[config.mk]
export PLATFORM = ihp-sg13g2
export DESIGN_NAME = nco_phase_gen
export DESIGN_NICKNAME = d
export VERILOG_FILES = /design/src/rtl/synth_pkg.sv /design/src/rtl/sample_tick_gen.sv /design/src/rtl/nco_phase_gen.sv
export SDC_FILE = /design/constraint.sdc
export NUM_CORES = 1
export LEC_CHECK = 0
export BUFFER_PORTS_ARGS = -buffer_cell sg13g2_buf_4
export CAP_MARGIN = 25
export CORE_MARGIN = 30
export CORE_UTILIZATION = 25
export DETAILED_ROUTE_END_ITERATION = 8
export SYNTH_ARGS = -nofsm -noshare
export SYNTH_HDL_FRONTEND = slang
export SYNTH_SLANG_ARGS = --single-unit
[constraint.sdc]
create_clock -name clk -period 2.4 [get_ports clk]
set_input_delay 0.48 -clock clk [delete_from_list [all_inputs] [get_ports clk]]
set_output_delay 0.48 -clock clk [all_outputs]
set_load 0.01 [all_outputs]
[src/rtl/synth_pkg.sv]
// Shared definitions for the audio synth voice blocks.
package synth_pkg;

  typedef enum logic [1:0] {
    IDLE  = 2'd0,
    RUN   = 2'd1,
    DRAIN = 2'd2
  } nco_state_e;

  localparam int SYNTH_ACC_WIDTH   = 24;
  localparam int SYNTH_PHASE_WIDTH = 15;
  localparam int SYNTH_SAMPLE_DIV  = 2500;

endpackage

[src/rtl/sample_tick_gen.sv]
// Free-running sample-rate divider; tick is high for the last count of each period.
module sample_tick_gen
  import synth_pkg::*;
#(
  parameter int DIV = SYNTH_SAMPLE_DIV
) (
  input  logic clk,
  input  logic rst,
  output logic tick
);

  localparam int CW = (DIV > 1) ? $clog2(DIV) : 1;

  logic [CW-1:0] cnt_q;

  assign tick = (cnt_q == CW'(DIV - 1));

  always_ff @(posedge clk) begin
    if (rst)       cnt_q <= '0;
    else if (tick) cnt_q <= '0;
    else           cnt_q <= cnt_q + CW'(1);
  end

endmodule

[src/rtl/nco_phase_gen.sv]
// NCO front end: double-buffered FCW, per-sample phase accumulation and
// note gating that releases only at a phase wrap.
module nco_phase_gen
  import synth_pkg::*;
#(
  parameter int ACC_WIDTH   = SYNTH_ACC_WIDTH,
  parameter int PHASE_WIDTH = SYNTH_PHASE_WIDTH,
  parameter int SAMPLE_DIV  = SYNTH_SAMPLE_DIV
) (
  input  logic                   clk,
  input  logic                   rst,
  input  logic [ACC_WIDTH-1:0]   fcw_in,
  input  logic                   fcw_valid,
  output logic                   fcw_ready,
  input  logic                   note_on,
  input  logic                   phase_reset,
  output logic                   sample_tick,
  output logic [PHASE_WIDTH-1:0] phase,
  output logic                   phase_valid,
  output logic                   active
);

  logic tick;

  sample_tick_gen #(.DIV(SAMPLE_DIV)) u_tick (
    .clk  (clk),
    .rst  (rst),
    .tick (tick)
  );

  nco_state_e             state_q;
  logic [ACC_WIDTH-1:0]   acc_q, acc_d;
  logic [ACC_WIDTH-1:0]   fcw_q, shadow_q;
  logic                   pending_q;
  logic [PHASE_WIDTH-1:0] phase_q;
  logic                   phase_valid_q, sample_tick_q;
  logic [ACC_WIDTH:0]     sum_w;
  logic                   drain_stop;

  assign sum_w = {1'b0, acc_q} + {1'b0, fcw_q};
  // A draining note stops at the wrap, or immediately if it can never wrap.
  assign drain_stop = tick && !note_on && (sum_w[ACC_WIDTH] || (fcw_q == '0));

  always_comb begin
    acc_d = acc_q;
    unique case (state_q)
      IDLE:    acc_d = '0;
      RUN:     if (tick) acc_d = sum_w[ACC_WIDTH-1:0];
      DRAIN:   if (tick) acc_d = drain_stop ? '0 : sum_w[ACC_WIDTH-1:0];
      default: acc_d = '0;
    endcase
    if (phase_reset) acc_d = '0;
  end

  always_ff @(posedge clk) begin
    if (rst) begin
      state_q       <= IDLE;
      acc_q         <= '0;
      phase_q       <= '0;
      phase_valid_q <= 1'b0;
      sample_tick_q <= 1'b0;
    end else begin
      acc_q         <= acc_d;
      sample_tick_q <= tick;
      phase_valid_q <= tick && (state_q != IDLE);
      if (tick && (state_q != IDLE)) phase_q <= acc_d[ACC_WIDTH-1 -: PHASE_WIDTH];
      unique case (state_q)
        IDLE:    if (note_on) state_q <= RUN;
        RUN:     if (!note_on) state_q <= DRAIN;
        DRAIN: begin
          if (note_on)         state_q <= RUN;
          else if (drain_stop) state_q <= IDLE;
        end
        default: state_q <= IDLE;
      endcase
    end
  end

  // The shadow only moves to the live FCW on a sample boundary.
  always_ff @(posedge clk) begin
    if (rst) begin
      fcw_q     <= '0;
      shadow_q  <= '0;
      pending_q <= 1'b0;
    end else if (tick && pending_q) begin
      fcw_q     <= shadow_q;
      pending_q <= 1'b0;
    end else if (fcw_valid && !pending_q) begin
      shadow_q  <= fcw_in;
      pending_q <= 1'b1;
    end
  end

  assign fcw_ready   = !pending_q;
  assign sample_tick = sample_tick_q;
  assign phase       = phase_q;
  assign phase_valid = phase_valid_q;
  assign active      = (state_q != IDLE);

endmodule

# Yosys cells after proc, flatten, opt, wreduce, memory -nomap -nowiden
# Index checks and enable logic that the tools add are counted.
# W data, S select, Z words.
# totals
input_bits	29
out_inout_bits	19
elab_cells	48
reg_bits	104
# classes
mux	10
reduce_logical	17
addsub	2
eq_ne	8
bitwise	1
# op_table
op	n
$mux W24	4
$pmux W24 S2	1
$add A24 B24 Y25	1
$logic_not A24 Y1	1
$add A12 B1 Y12 const B	1
$eq A12 B12 Y1 const B	1
$mux W2	4
$ne A2 B2 Y1 const B	4
$pmux W2 S3	1
$reduce_or A2 Y1	3
$logic_and A1 B1 Y1	5
$reduce_and A2 Y1	2
$ne A3 B3 Y1 const B	1
$reduce_and A3 Y1	1
$eq A2 B1 Y1 const B	1
$eq A2 B2 Y1 const B	1
$logic_not A1 Y1	2
$logic_not A2 Y1	1
$reduce_bool A2 Y1	1
$logic_or A1 B1 Y1	1
$not A1 Y1	1

# Longest topological paths before layout
# Gate-level depths: netlist of run 1.
# depth
ltp_word	7
ltp_mapped	12

# By module
# From an unflattened synthesis of run 1, not the netlist that was laid out.
# hier_totals
cells_unflattened	746
hier_area_um2	11005.7
# by_module_without_submodules
mod	cells_per_inst	area_per_inst_um2	n_inst	seq_area_each_um2
nco_phase_gen	686	9937.0	1	4507.0
sample_tick_gen	60	1068.7	1	587.9

# Worst setup path after synthesis of run 1
# No wires, ideal clock.
# synth_timing
path_type	register to register
startpoint	register fcw_q[3]
endpoint	register acc_q[19]
required_time_ps	2278
slack_ps	404
synth_period_minus_slack_ps	1996
setup_ps	122
path_stages_with_launch	12
arrival_ps	1874
cell_sequence	dfrbpq_1 > buf_16 > nand2_2 > a221oi_1 > nand4_1 > a221oi_1 > nor4_1 > nor4_2 > a221oi_1 > xor2_1 > or3_1 > a21oi_2
# synth_via
elab_chain_cells	7
elab_cells_between_ends	9
classes_between	1 x add/sub; 5 x mux; 3 x reduce/logical
# synth_lines
item	line	rtl
start: declaration	nco_phase_gen.sv:33	logic [ACC_WIDTH-1:0] fcw_q, shadow_q;
start signal: assignment	nco_phase_gen.sv:86	fcw_q <= shadow_q;
$add A24 B24 Y25 or $logic_not A24 Y1 (tied branches)	nco_phase_gen.sv:40, nco_phase_gen.sv:42	
$logic_or A1 B1 Y1	nco_phase_gen.sv:42	assign drain_stop = tick && !note_on && (sum_w[ACC_WIDTH] || (fcw_q == '0));
$logic_and A1 B1 Y1	nco_phase_gen.sv:42	
$mux W24 (2 in a row)	nco_phase_gen.sv:49	DRAIN: if (tick) acc_d = drain_stop ? '0 : sum_w[ACC_WIDTH-1:0];
$pmux W24 S2 *	nco_phase_gen.sv:46	unique case (state_q)
$mux W24 *	nco_phase_gen.sv:52	if (phase_reset) acc_d = '0;
end signal: assignment	nco_phase_gen.sv:58	acc_q <= '0;
end signal: assignment	nco_phase_gen.sv:63	acc_q <= acc_d;
end: declaration	nco_phase_gen.sv:32	logic [ACC_WIDTH-1:0] acc_q, acc_d;
# Mark *: on every way between the ends. The rest lies on a longest branch, timed or not. The select of a mux whose other input is x is not followed.
# A chain may end at the register's enable or synchronous reset.

# Worst setup path in the final report of run 1
# layout_timing
startpoint	register fcw_q[10]
endpoint	register acc_q[23]
# Same word-level chain as after synthesis.

==> results of run 1 <==
through the flow:
step / area (um2) / util (%) / worst slack (ps)
after global placement: 12300 / 27.5 / 284
after floorplan: 12000 / - / 404
after global routing: 13100 / 29.3 / 87.5
after CTS: 13100 / 29.3 / 217
after detailed placement: 12300 / 27.5 / 223
final: 13100 / 29.3 / 289
synth_stat cells, drive strengths merged:
| cell type | n | area (um2) |
|---|---|---|
| a21o | 14 | 178 |
| a21oi | 70 | 640 |
| a221oi | 14 | 203 |
| a22oi | 16 | 174 |
| and2 | 16 | 145 |
| and3 | 2 | 25.4 |
| and4 | 3 | 43.5 |
| buf | 63 | 719 |
| dfrbpq | 104 | 5090 |
| inv | 19 | 105 |
| mux2 | 6 | 111 |
| nand2 | 134 | 976 |
| nand2b | 11 | 99.8 |
| nand3 | 17 | 154 |
| nand3b | 4 | 50.8 |
| nand4 | 11 | 120 |
| nor2 | 85 | 621 |
| nor2b | 14 | 127 |
| nor3 | 14 | 134 |
| nor4 | 17 | 196 |
| o21ai | 26 | 236 |
| or2 | 10 | 96.2 |
| or3 | 5 | 63.5 |
| or4 | 1 | 14.5 |
| tiehi | 1 | 7.26 |
| xnor2 | 42 | 610 |
| xor2 | 21 | 305 |
worst paths after layout:
check,start,to,slack (ps),depth (start not counted)
min reg2reg,u_tick.cnt_q[0]$_SDFF_PP0_,u_tick.cnt_q[0]$_SDFF_PP0_,280,1
max reg2reg,fcw_q[10]$_SDFFE_PP0P_,acc_q[23]$_SDFF_PP0_,290,10
max,fcw_q[10]$_SDFFE_PP0P_,acc_q[23]$_SDFF_PP0_,290,10
min,u_tick.cnt_q[0]$_SDFF_PP0_,u_tick.cnt_q[0]$_SDFF_PP0_,280,1
kinds of logic (layout without fill, tap and decap cells):
logic type	count (synthesis)	in the layout	synth area share [%]
and+or+nand+nor	344	344	25.5
AOI/OAI and AO/OA	140	140	12.7
DFF	104	104	45.3
buffers and inverters	82	140	7.32
xor gates and xnor gates	63	63	8.13
muxes	6	6	0.984
other	1	104	0.0645
power groups by stage:
stage | Combinational [mW] | Sequential [mW] | Clock [mW]
after floorplan | 0.0662 | 2.41 | 0
after global placement | 0.116 | 2.41 | 0
after detailed placement | 0.117 | 2.41 | 0
after CTS | 0.117 | 2.39 | 1.55
after global routing | 0.135 | 2.39 | 1.62
final | 0.117 | 2.39 | 1.52
timing repair:
item,CTS,global route
setup endpoints to repair,0,2
setup buffers,0,2
resized for setup,0,0
layout by cell type (no fill, tap or decap), types with 2 or more instances in the layout:
| cell type | synthesis | routed |
|---|---|---|
| nand2_1 | 133 | 133 |
| dfrbpq_1 | 104 | 104 |
| tiehi | 1 | 104 |
| nor2_1 | 84 | 84 |
| a21oi_1 | 69 | 69 |
| buf_4 | 2 | 48 |
| buf_1 | 41 | 44 |
| xnor2_1 | 42 | 42 |
| inv_1 | 18 | 26 |
| o21ai_1 | 26 | 26 |
| xor2_1 | 21 | 21 |
| nand3_1 | 17 | 17 |
| nor4_1 | 16 | 16 |
| and2_1 | 16 | 16 |
| a22oi_1 | 16 | 16 |
| buf_16 | 1 | 16 |
| nor2b_1 | 14 | 14 |
| a21o_1 | 14 | 14 |
| a221oi_1 | 14 | 14 |
| nor3_1 | 13 | 13 |
| nand4_1 | 11 | 11 |
| nand2b_1 | 11 | 11 |
| or2_1 | 7 | 7 |
| or3_1 | 5 | 5 |
| mux2_1 | 5 | 5 |
| nand3b_1 | 4 | 4 |
| buf_2 | 7 | 4 |
| and4_1 | 3 | 3 |
| or2_2 | 3 | 3 |
| and3_1 | 2 | 2 |
layout make-up:
type	instances	area [um2]
clock buffer	17	749
clock inverter	8	43.5
fill	3066	31700
inverter	19	105
multi-input combinational	553	5320
sequential	104	5090
tie	104	755
timing repair buffer	96	1050
sequential cells by signal, indices dropped and copies added, names as in the netlist:
signal,cells
shadow_q,24
state_q,2
sample_tick,1
pending_q,1
phase,15
acc_q,24
u_tick.cnt_q,12
fcw_q,24
phase_valid,1
layer usage:
layer	GRT usage (%)	up-vias	share of wire [%]
Metal5	0	-	0.095
Metal4	0	2	2.3
Metal3	6.43	85	45
Metal2	9.50	2270	52
Metal1	-	2768	-
==> impl_summary.txt, run 1 <==
----------------------------------------------------
[Timing]
  Final worst hold slack ... approximately 280 ps
  Setup TNS Final ... 0 ps
  Hold Violations, Final ... 0
  Fin Clk Skew ... 4.45 ps
  Final-report max-slew violation count ... 0
  Minimum clock period after layout ... between 2000 and 2500 ps
  Final number of setup-violating endpoints ... 0
  Maximum frequency from static timing analysis ... 474 MHz
  Slew margin rel. ... 86.8%
  Setup repair after global routing missed its margin ... no
  Transition at the pin with the smallest max-transition slack ... 332 ps
  Pins over their fanout limit ... 1
  Post-route fraction of the period consumed by the critical path ... between 80% and 90%

[Floorplan]
  Initial cell density of the core ... approximately 25%
  Total I/O pin count ... 48
  Number of tap instances ... 0
  Die extent in x ... 272 um
  Total Die Area ... 74100 um2
  Height of the die ... 272 um
  Floorplan core area ... 44800 um2
  Row Count ... 56

[Yosys]
  Post-synthesis average cell area ... 15.2 um2
  Post-synthesis sequential area ratio ... 45.3%
  Post-synthesis register bit count ... 104
  Cell count after synthesis ... 740
  Number of warnings reported in the yosys synthesis log ... 1
  Post-synthesis instance area ... 11200 um2
  Netlist cell types ... 39

[Worst setup path]
  Buffers & Inverters on Critical Path ... 0
  Type of element launching the critical path ... flip-flop
  Worst Path Required ... roughly 2600 ps
  Kind of critical path ... reg -> reg
  Highest cell delay on the worst timing path ... 290 ps
  CP Cell Sequence ... nand2_1, nand4_1, nor2_1, a221oi_1, a21o_1, nand4_1, a221oi_1, nand2_1, or2_1, nand2_1
  Worst Setup End Kind ... flip-flop
  Delay-heaviest family, CP ... simple AND/OR/NAND/NOR gates
  Largest driver fanout on the critical path ... 8
  Slowest CP cell ... nand2_1
  Crit path DAT ... 2300 ps
  Library cell appearing most often on the critical path ... nand2_1

[Cells and area]
  Antenna fix cells ... 0
  Layout overhead on the synthesized area ... 16.7%
  Share of final-layout standard cells stronger than drive strength 1 ... 8.77%
  Post-Layout Cell Count ... about 900
  Number of nets in the final layout ... 924

[Routing]
  First-pass iteration count of the detailed router ... 4
  Metal3 WL ... roughly 9.5 mm
  Remaining design rule violation count ... 0
  Metal4 Wirelength ... 493 um
  Count of vias placed by the detailed router ... around 5.1k
  DRT iter0 DRCs ... 226
  Metal2 routed wirelength after detailed routing ... between 10 and 15 mm
  Antenna Violating Nets Remaining ... 0
  Detailed Route WL ... 21.0 mm
  Via-to-Cell Ratio ... 5.69
  Routed WL per cell ... approximately 23 um

[Clock tree]
  Hold buffers post-CTS ... 0
  Clock sink count ... 104
  CTS tree ... built
  Clock buffers created by TritonCTS ... 17
  Clock latency on the worst-skew pair ... 300 ps
  Deepest clock path buffer count ... 2
  CTS HTree Levels ... 4
  Clock-pin slew of the registers on the worst-case setup and hold paths ... approximately 30 ps
  Root buf cell ... buf_8

[Outcome]
  Violations in the final reports ... max-fanout violations
  Outcome ... finished, violations left

[Hold path]
  Kind of path behind the tightest hold check ... reg -> reg

[Place]
  Final weighted congestion in routability-driven placement ... 0.485
  Sum of net half-perimeters after detailed placement ... 16.8 mm
  Number of cells in the design after placement ... approximately 870
  Buffers added on ports ... 47

[Global routing]
  Tot GR Track Use ... ~3.9%
  Global-route wire length before repair ... 33.3 mm
  Vias in the first global route ... 5264
  Global-route congestion overflow total ... 0
  Maximum number of pins on one net before global-route repair ... 17
  Antenna violations before repair ... 0

[Power and ir drop]
  Highest ir drop seen on vdd ... 0.00757 V
  Leakage ... 2020 nW
  Internal Dissipation ... 3.43 mW
  Pwr Total ... 4.03 mW
  Switch Pwr ... slightly below 0.6 mW
  Fraction of power spent switching nets ... 14.7%
  Relative contribution of the clock network to total power ... 37.8%
  Part of the total power dissipated in combinational logic ... 2.9%
  Cell area power density ... ~300 nW/um2
  Relative contribution of sequential cells to total power ... 59.3%

[Run]
  Max-capacitance violation count ... 0

----------------------------------------------------
Power figures use the tool's default switching activity.
==> run 2: changes to the inputs <==
--- a/config.mk
+++ b/config.mk
@@ -7,9 +7,11 @@
 export LEC_CHECK = 0
 export BUFFER_PORTS_ARGS = -buffer_cell sg13g2_buf_4
 export CAP_MARGIN = 25
+export CORE_ASPECT_RATIO = 1.1
 export CORE_MARGIN = 30
 export CORE_UTILIZATION = 25
 export DETAILED_ROUTE_END_ITERATION = 8
+export RECOVER_POWER = 25
 export SYNTH_ARGS = -nofsm -noshare
 export SYNTH_HDL_FRONTEND = slang
 export SYNTH_SLANG_ARGS = --single-unit
==> run 2 against run 1 <==
Net effect: the run still ends with max-fanout violations unresolved; worst hold slack improved by 6.5 ps; register-to-register slack got worse by 50 ps; largest cell class unchanged; maximum frequency fell by 2.1%; largest power group unchanged.
==> impl_summary.txt, run 2 (synthesized netlist as in run 1, its figures left out) <==
----------------------------------------------------
[Global routing]
  Global-route congestion overflow total ... 0
  Maximum number of pins on one net before global-route repair ... 17
  Antenna violations before repair ... 0
  Global-route wire length before repair ... approximately 34 mm
  Tot GR Track Use ... 3.88%
  Vias in the first global route ... about 5.4k

[Cells and area]
  Most common cell after layout, fill and taps aside ... nand2_1
  Antenna fix cells ... 0
  Registers with the highest flip-flop counts ... acc_q: 24 flops, fcw_q: 24 flops, shadow_q: 24 flops
  Layout overhead on the synthesized area ... 15.5%
  Storage cell area ... 5090 um2
  Top library cells by usage in the layout, fill and taps aside ... 133 x nand2_1, 104 x dfrbpq_1, 104 x tiehi
  Share of the core filled with cells ... 29.4%
  Fillers ... 2992
  Number of nets in the final layout ... 919
  Share of final-layout standard cells stronger than drive strength 1 ... under 10%
  Post-Layout Cell Count ... between 800 and 900
  Area used by multi-input combinational logic ... 5320 um2

[Timing]
  Minimum clock period after layout ... approximately 2200 ps
  Final setup margin ... 243 ps
  Maximum frequency from static timing analysis ... between 400 and 500 MHz
  Final-report max-slew violation count ... 0
  Setup repair after global routing missed its margin ... no
  Pins over their fanout limit ... 1
  Fin Clk Skew ... 15.8 ps
  Post-route fraction of the period consumed by the critical path ... 89.9%
  Final number of setup-violating endpoints ... 0
  Transition at the pin with the smallest max-transition slack ... 319 ps
  Hold Violations, Final ... 0
  Slew margin rel. ... 87.3%
  Setup TNS Final ... 0 ps

[Place]
  Buffers added on ports ... 47
  Sum of net half-perimeters after detailed placement ... between 15 and 20 mm
  Number of cells in the design after placement ... 870
  Worst slack at placement ... 242 ps
  Final weighted congestion in routability-driven placement ... ~0.49

[Outcome]
  Violations in the final reports ... max-fanout violations
  Outcome ... finished, violations left

[Routing]
  Routed WL per cell ... ~23 um
  Count of vias placed by the detailed router ... 5077
  Via-to-Cell Ratio ... 5.67
  Metal2 routed wirelength after detailed routing ... 11.0 mm
  Detailed Route WL ... approximately 21 mm
  Metal3 WL ... 9.36 mm
  DRT iter0 DRCs ... 285
  Antenna Violating Nets Remaining ... 0
  Metal4 Wirelength ... 576 um
  First-pass iteration count of the detailed router ... 4
  Remaining design rule violation count ... 0

[Clock tree]
  Root buf cell ... buf_8
  Deepest clock path buffer count ... 2
  CTS tree ... built
  Clock-pin slew of the registers on the worst-case setup and hold paths ... 30 ps
  CTS HTree Levels ... 4
  Hold buffers post-CTS ... 0
  Clock sink count ... 104
  Clock latency on the worst-skew pair ... 310 ps
  Clock buffers created by TritonCTS ... 17

[Floorplan]
  Number of tap instances ... 0
  Total Die Area ... 74100 um2
  Total I/O pin count ... 48
  Row Count ... 58
  Die extent in x ... 262 um
  Floorplan core area ... ~44000 um2
  Initial cell density of the core ... 25.5%
  Height of the die ... 282 um

[Power and ir drop]
  Pwr Total ... between 4 and 5 mW
  Highest ir drop seen on vdd ... 0.00336 V
  Leakage ... around 2000 nW
  Cell area power density ... around 310 nW/um2

[Hold path]
  Kind of path behind the tightest hold check ... reg -> reg

[Worst setup path]
  CP Cell Sequence ... nand2_2, a221oi_1, nand4_1, a221oi_1, nor4_1, nor4_2, buf_2, a221oi_1, xor2_1, or3_1, a21oi_2
  Library cell appearing most often on the critical path ... a221oi_1
  Type of element launching the critical path ... flip-flop
  Worst Setup End Kind ... flip-flop
  Kind of critical path ... reg -> reg
  Crit path DAT ... 2330 ps
  Largest driver fanout on the critical path ... 8
  Worst Path Required ... ~2600 ps
  Buffers & Inverters on Critical Path ... 1
  Highest cell delay on the worst timing path ... 300 ps
  Delay-heaviest family, CP ... simple AND/OR/NAND/NOR gates
  Slowest CP cell ... a221oi_1

[Run]
  Max-capacitance violation count ... 0

----------------------------------------------------
[run 2: cell count changes in the layout (fill, tap and decap cells not counted)]
cell / before / now
buf_1: 44 / 55
buf_2: 4 / 1
buf_4: 48 / 35
[run 2: path summary, 6_finish.rpt]
check,startpoint,endpoint,slack (ps),depth (start not counted)
max reg2reg,fcw_q[3]$_SDFFE_PP0P_,acc_q[19]$_SDFF_PP0_,240,11
min,u_tick.cnt_q[0]$_SDFF_PP0_,u_tick.cnt_q[0]$_SDFF_PP0_,280,1
min reg2reg,u_tick.cnt_q[0]$_SDFF_PP0_,u_tick.cnt_q[0]$_SDFF_PP0_,280,1
max,fcw_q[3]$_SDFFE_PP0P_,acc_q[19]$_SDFF_PP0_,240,11
[run 2: layout make-up]
class / count / share of cell area (%)
timing repair buffer: 91 / 7.06
clock inverter: 8 / 0.335
tie: 104 / 5.81
clock buffer: 17 / 5.77
sequential: 104 / 39.2
multi-input combinational: 553 / 41.0
inverter: 19 / 0.810
[run 2: metrics by stage]
step / area [um2] / hold slack, ps
2_1_floorplan: 12000 / 253
3_3_place_gp: 12300 / 265
3_5_place_dp: 12300 / 272
4_1_cts: 13100 / 282
5_1_grt: 13000 / 297
6_report: 13000 / 282
[run 2: metal layers]
metal	track usage [%]	part of all wire [%]	vias up
Metal3	6.36	45	77
Metal1	-	-	2768
Metal4	0.0977	2.8	6
Metal2	9.35	52	2226
Metal5	0	0.057	-
[run 2: what timing repair did]
| action | CTS | global route |
|---|---|---|
| setup buffers | 0 | 1 |
| gates resized for setup | 0 | 1 |
| setup endpoints to repair | 0 | 1 |
[run 2: power by group]
| part | internal (mW) | switching [mW] | total, mW |
|---|---|---|---|
| combinational | 0.0446 | 0.0697 | 0.114 |
| clock | 1.01 | 0.514 | 1.52 |
| sequential | 2.38 | 0.0103 | 2.39 |
[run 2: worst reg2reg max path, delay by kind of cell, from the launching register on]
kind                   cells  stage delay [ps]
flip-flops                 1              270
XOR/XNOR                   1              140
AND/OR/NAND/NOR            5              750
AO/OA/AOI/OAI              4              720
buffers and inverters      1              160
==> run 3: changes to the inputs <==
--- a/config.mk
+++ b/config.mk
@@ -9,7 +9,7 @@
 export CAP_MARGIN = 25
 export CORE_ASPECT_RATIO = 1.1
 export CORE_MARGIN = 30
-export CORE_UTILIZATION = 25
+export CORE_UTILIZATION = 30
 export DETAILED_ROUTE_END_ITERATION = 8
 export RECOVER_POWER = 25
 export SYNTH_ARGS = -nofsm -noshare
==> run 3 against run 2 <==
Net effect: the run still ends with max-fanout violations unresolved; clock power hardly changed; sequential share of layout area down 0.13 points; maximum frequency decreased by 3.7%; via count rose by 0.22%; sequential power about the same; setup slack worse by 82 ps; first-iteration DRC count fell by 27%; total power about the same; combinational power is essentially flat; global-route usage rose by 0.65 points; flip-flop and latch count unchanged; largest cell class unchanged; highest routed layer is now Metal4.
==> impl_summary.txt, run 3 (synthesized netlist as in run 1, its figures left out) <==
----------------------------------------------------
[Outcome]
  Outcome ... finished, violations left
  Violations in the final reports ... max-fanout violations

[Cells and area]
  Antenna fix cells ... 0
  Share of final-layout standard cells stronger than drive strength 1 ... 7.10%
  Registers with the highest flip-flop counts ... acc_q: 24 flops, fcw_q: 24 flops, shadow_q: 24 flops
  Most common cell after layout, fill and taps aside ... nand2_1
  Number of nets in the final layout ... 924
  Layout overhead on the synthesized area ... 15.8%
  Top library cells by usage in the layout, fill and taps aside ... 133 x nand2_1, 104 x dfrbpq_1, 104 x tiehi
  Share of the core filled with cells ... 35.3%

[Clock tree]
  Hold buffers post-CTS ... 0
  CTS tree ... built
  Clock-pin slew of the registers on the worst-case setup and hold paths ... 30 ps
  Clock sink count ... 104
  Clock buffers created by TritonCTS ... 17
  Buffers inserted during post-CTS setup optimization ... 0
  Clock latency on the worst-skew pair ... 300 ps
  Deepest clock path buffer count ... 2
  Root buf cell ... buf_8
  Post_cts resized ... 0
  CTS HTree Levels ... 4

[Place]
  Final weighted congestion in routability-driven placement ... approximately 0.5
  Sum of net half-perimeters after detailed placement ... 17.0 mm
  Buffers added on ports ... 47

[Routing]
  Antenna Violating Nets Remaining ... 0
  Detailed Route WL ... between 20 and 25 mm
  DRT iter0 DRCs ... 208
  Via-to-Cell Ratio ... approximately 5.6
  Remaining design rule violation count ... 0
  Routed WL per cell ... roughly 24 um
  First-pass iteration count of the detailed router ... 4
  Count of vias placed by the detailed router ... 5088

[Worst setup path]
  Worst Setup End Kind ... flip-flop
  Type of element launching the critical path ... flip-flop
  Worst Path Required ... around 2600 ps
  Kind of critical path ... reg -> reg
  Largest driver fanout on the critical path ... 8
  Crit path DAT ... between 2000 and 2500 ps

[Floorplan]
  Height of the die ... 263 um
  Floorplan core area ... 36900 um2
  Number of tap instances ... 0
  Total I/O pin count ... 48
  Initial cell density of the core ... around 30%
  Total Die Area ... roughly 64000 um2
  Row Count ... 53
  Die extent in x ... 245 um

[Timing]
  Minimum clock period after layout ... 2240 ps
  Hold Violations, Final ... 0
  Setup repair after global routing missed its margin ... no
  Transition at the pin with the smallest max-transition slack ... a little under 400 ps
  Slew margin rel. ... 84.6%
  Final number of setup-violating endpoints ... 0
  Post-route fraction of the period consumed by the critical path ... 93.3%
  Setup TNS Final ... 0 ps
  Fin Clk Skew ... 3.83 ps
  Pins over their fanout limit ... 1
  Final-report max-slew violation count ... 0
  Maximum frequency from static timing analysis ... roughly 450 MHz

[Global routing]
  Maximum number of pins on one net before global-route repair ... 17
  Antenna violations before repair ... 0
  Global-route wire length before repair ... ~33 mm
  Tot GR Track Use ... 4.53%
  Global-route congestion overflow total ... 0
  Vias in the first global route ... about 5.2k

[Power and ir drop]
  Cell area power density ... 309 nW/um2
  Leakage ... about 1500 nW
  Highest ir drop seen on vdd ... 0.00482 V

[Hold path]
  Kind of path behind the tightest hold check ... reg -> reg

[Run]
  Max-capacitance violation count ... 0

----------------------------------------------------
run 3: cell types whose count changed in the layout (fill, tap and decap cells not counted):
cell,change
buf_4,+1
buf_1,+4
run 3: stage by stage:
stage	power [mW]	setup WS (ps)	area (um2)	std cells	hold WS, ps
CTS	4.06	190	13100	900	282
global placement	2.53	231	12300	875	273
finish	4.03	161	13000	901	285
floorplan	2.47	404	12000	843	253
detailed placement	2.53	199	12300	875	273
global route	4.14	3.95	13000	901	302
run 3: power by group:
part / internal, mW / total, mW / switching (mW)
sequential: 2.38 / 2.39 / 0.0104
combinational: 0.0454 / 0.116 / 0.0706
clock: 1.01 / 1.52 / 0.512
run 3: layer usage:
| layer | GRT usage, % | vias to the layer above | wire length (um) |
|---|---|---|---|
| Metal4 | 0.00674 | 0 | 414 |
| Metal5 | 0 | - | 0 |
| Metal1 | - | 2778 | - |
| Metal2 | 11.0 | 2242 | 11100 |
| Metal3 | 7.47 | 68 | 9700 |
run 3: worst paths after layout:
kind,startpoint,endpoint,slack (ps),cells past startpoint
worst max-delay path,fcw_q[3]$_SDFFE_PP0P_,acc_q[19]$_SDFF_PP0_,160,11
worst min-delay path,phase[13]$_SDFFE_PP0P_,phase[13]$_SDFFE_PP0P_,280,2
worst max register to register,fcw_q[3]$_SDFFE_PP0P_,acc_q[19]$_SDFF_PP0_,160,11
worst min register to register,phase[13]$_SDFFE_PP0P_,phase[13]$_SDFFE_PP0P_,280,2
run 3: worst max-delay path, stage by stage, from the launching register on:
cell      delay [ps]
dfrbpq_1         270
nand2_2           80
a221oi_1         230
nand4_1          280
a221oi_1         300
nor4_1           120
nor4_2           140
buf_1            200
a221oi_1         160
xor2_1           140
or3_1            160
a21oi_2           60
run 3: area by class of cell:
type | count | area, um2
Fill cell | 2435 | 23900
Tie cell | 104 | 755
Inverter | 19 | 105
Clock inverter | 8 | 43.5
Multi-Input combinational cell | 553 | 5320
Clock buffer | 17 | 749
Timing Repair Buffer | 96 | 960
Sequential cell | 104 | 5090
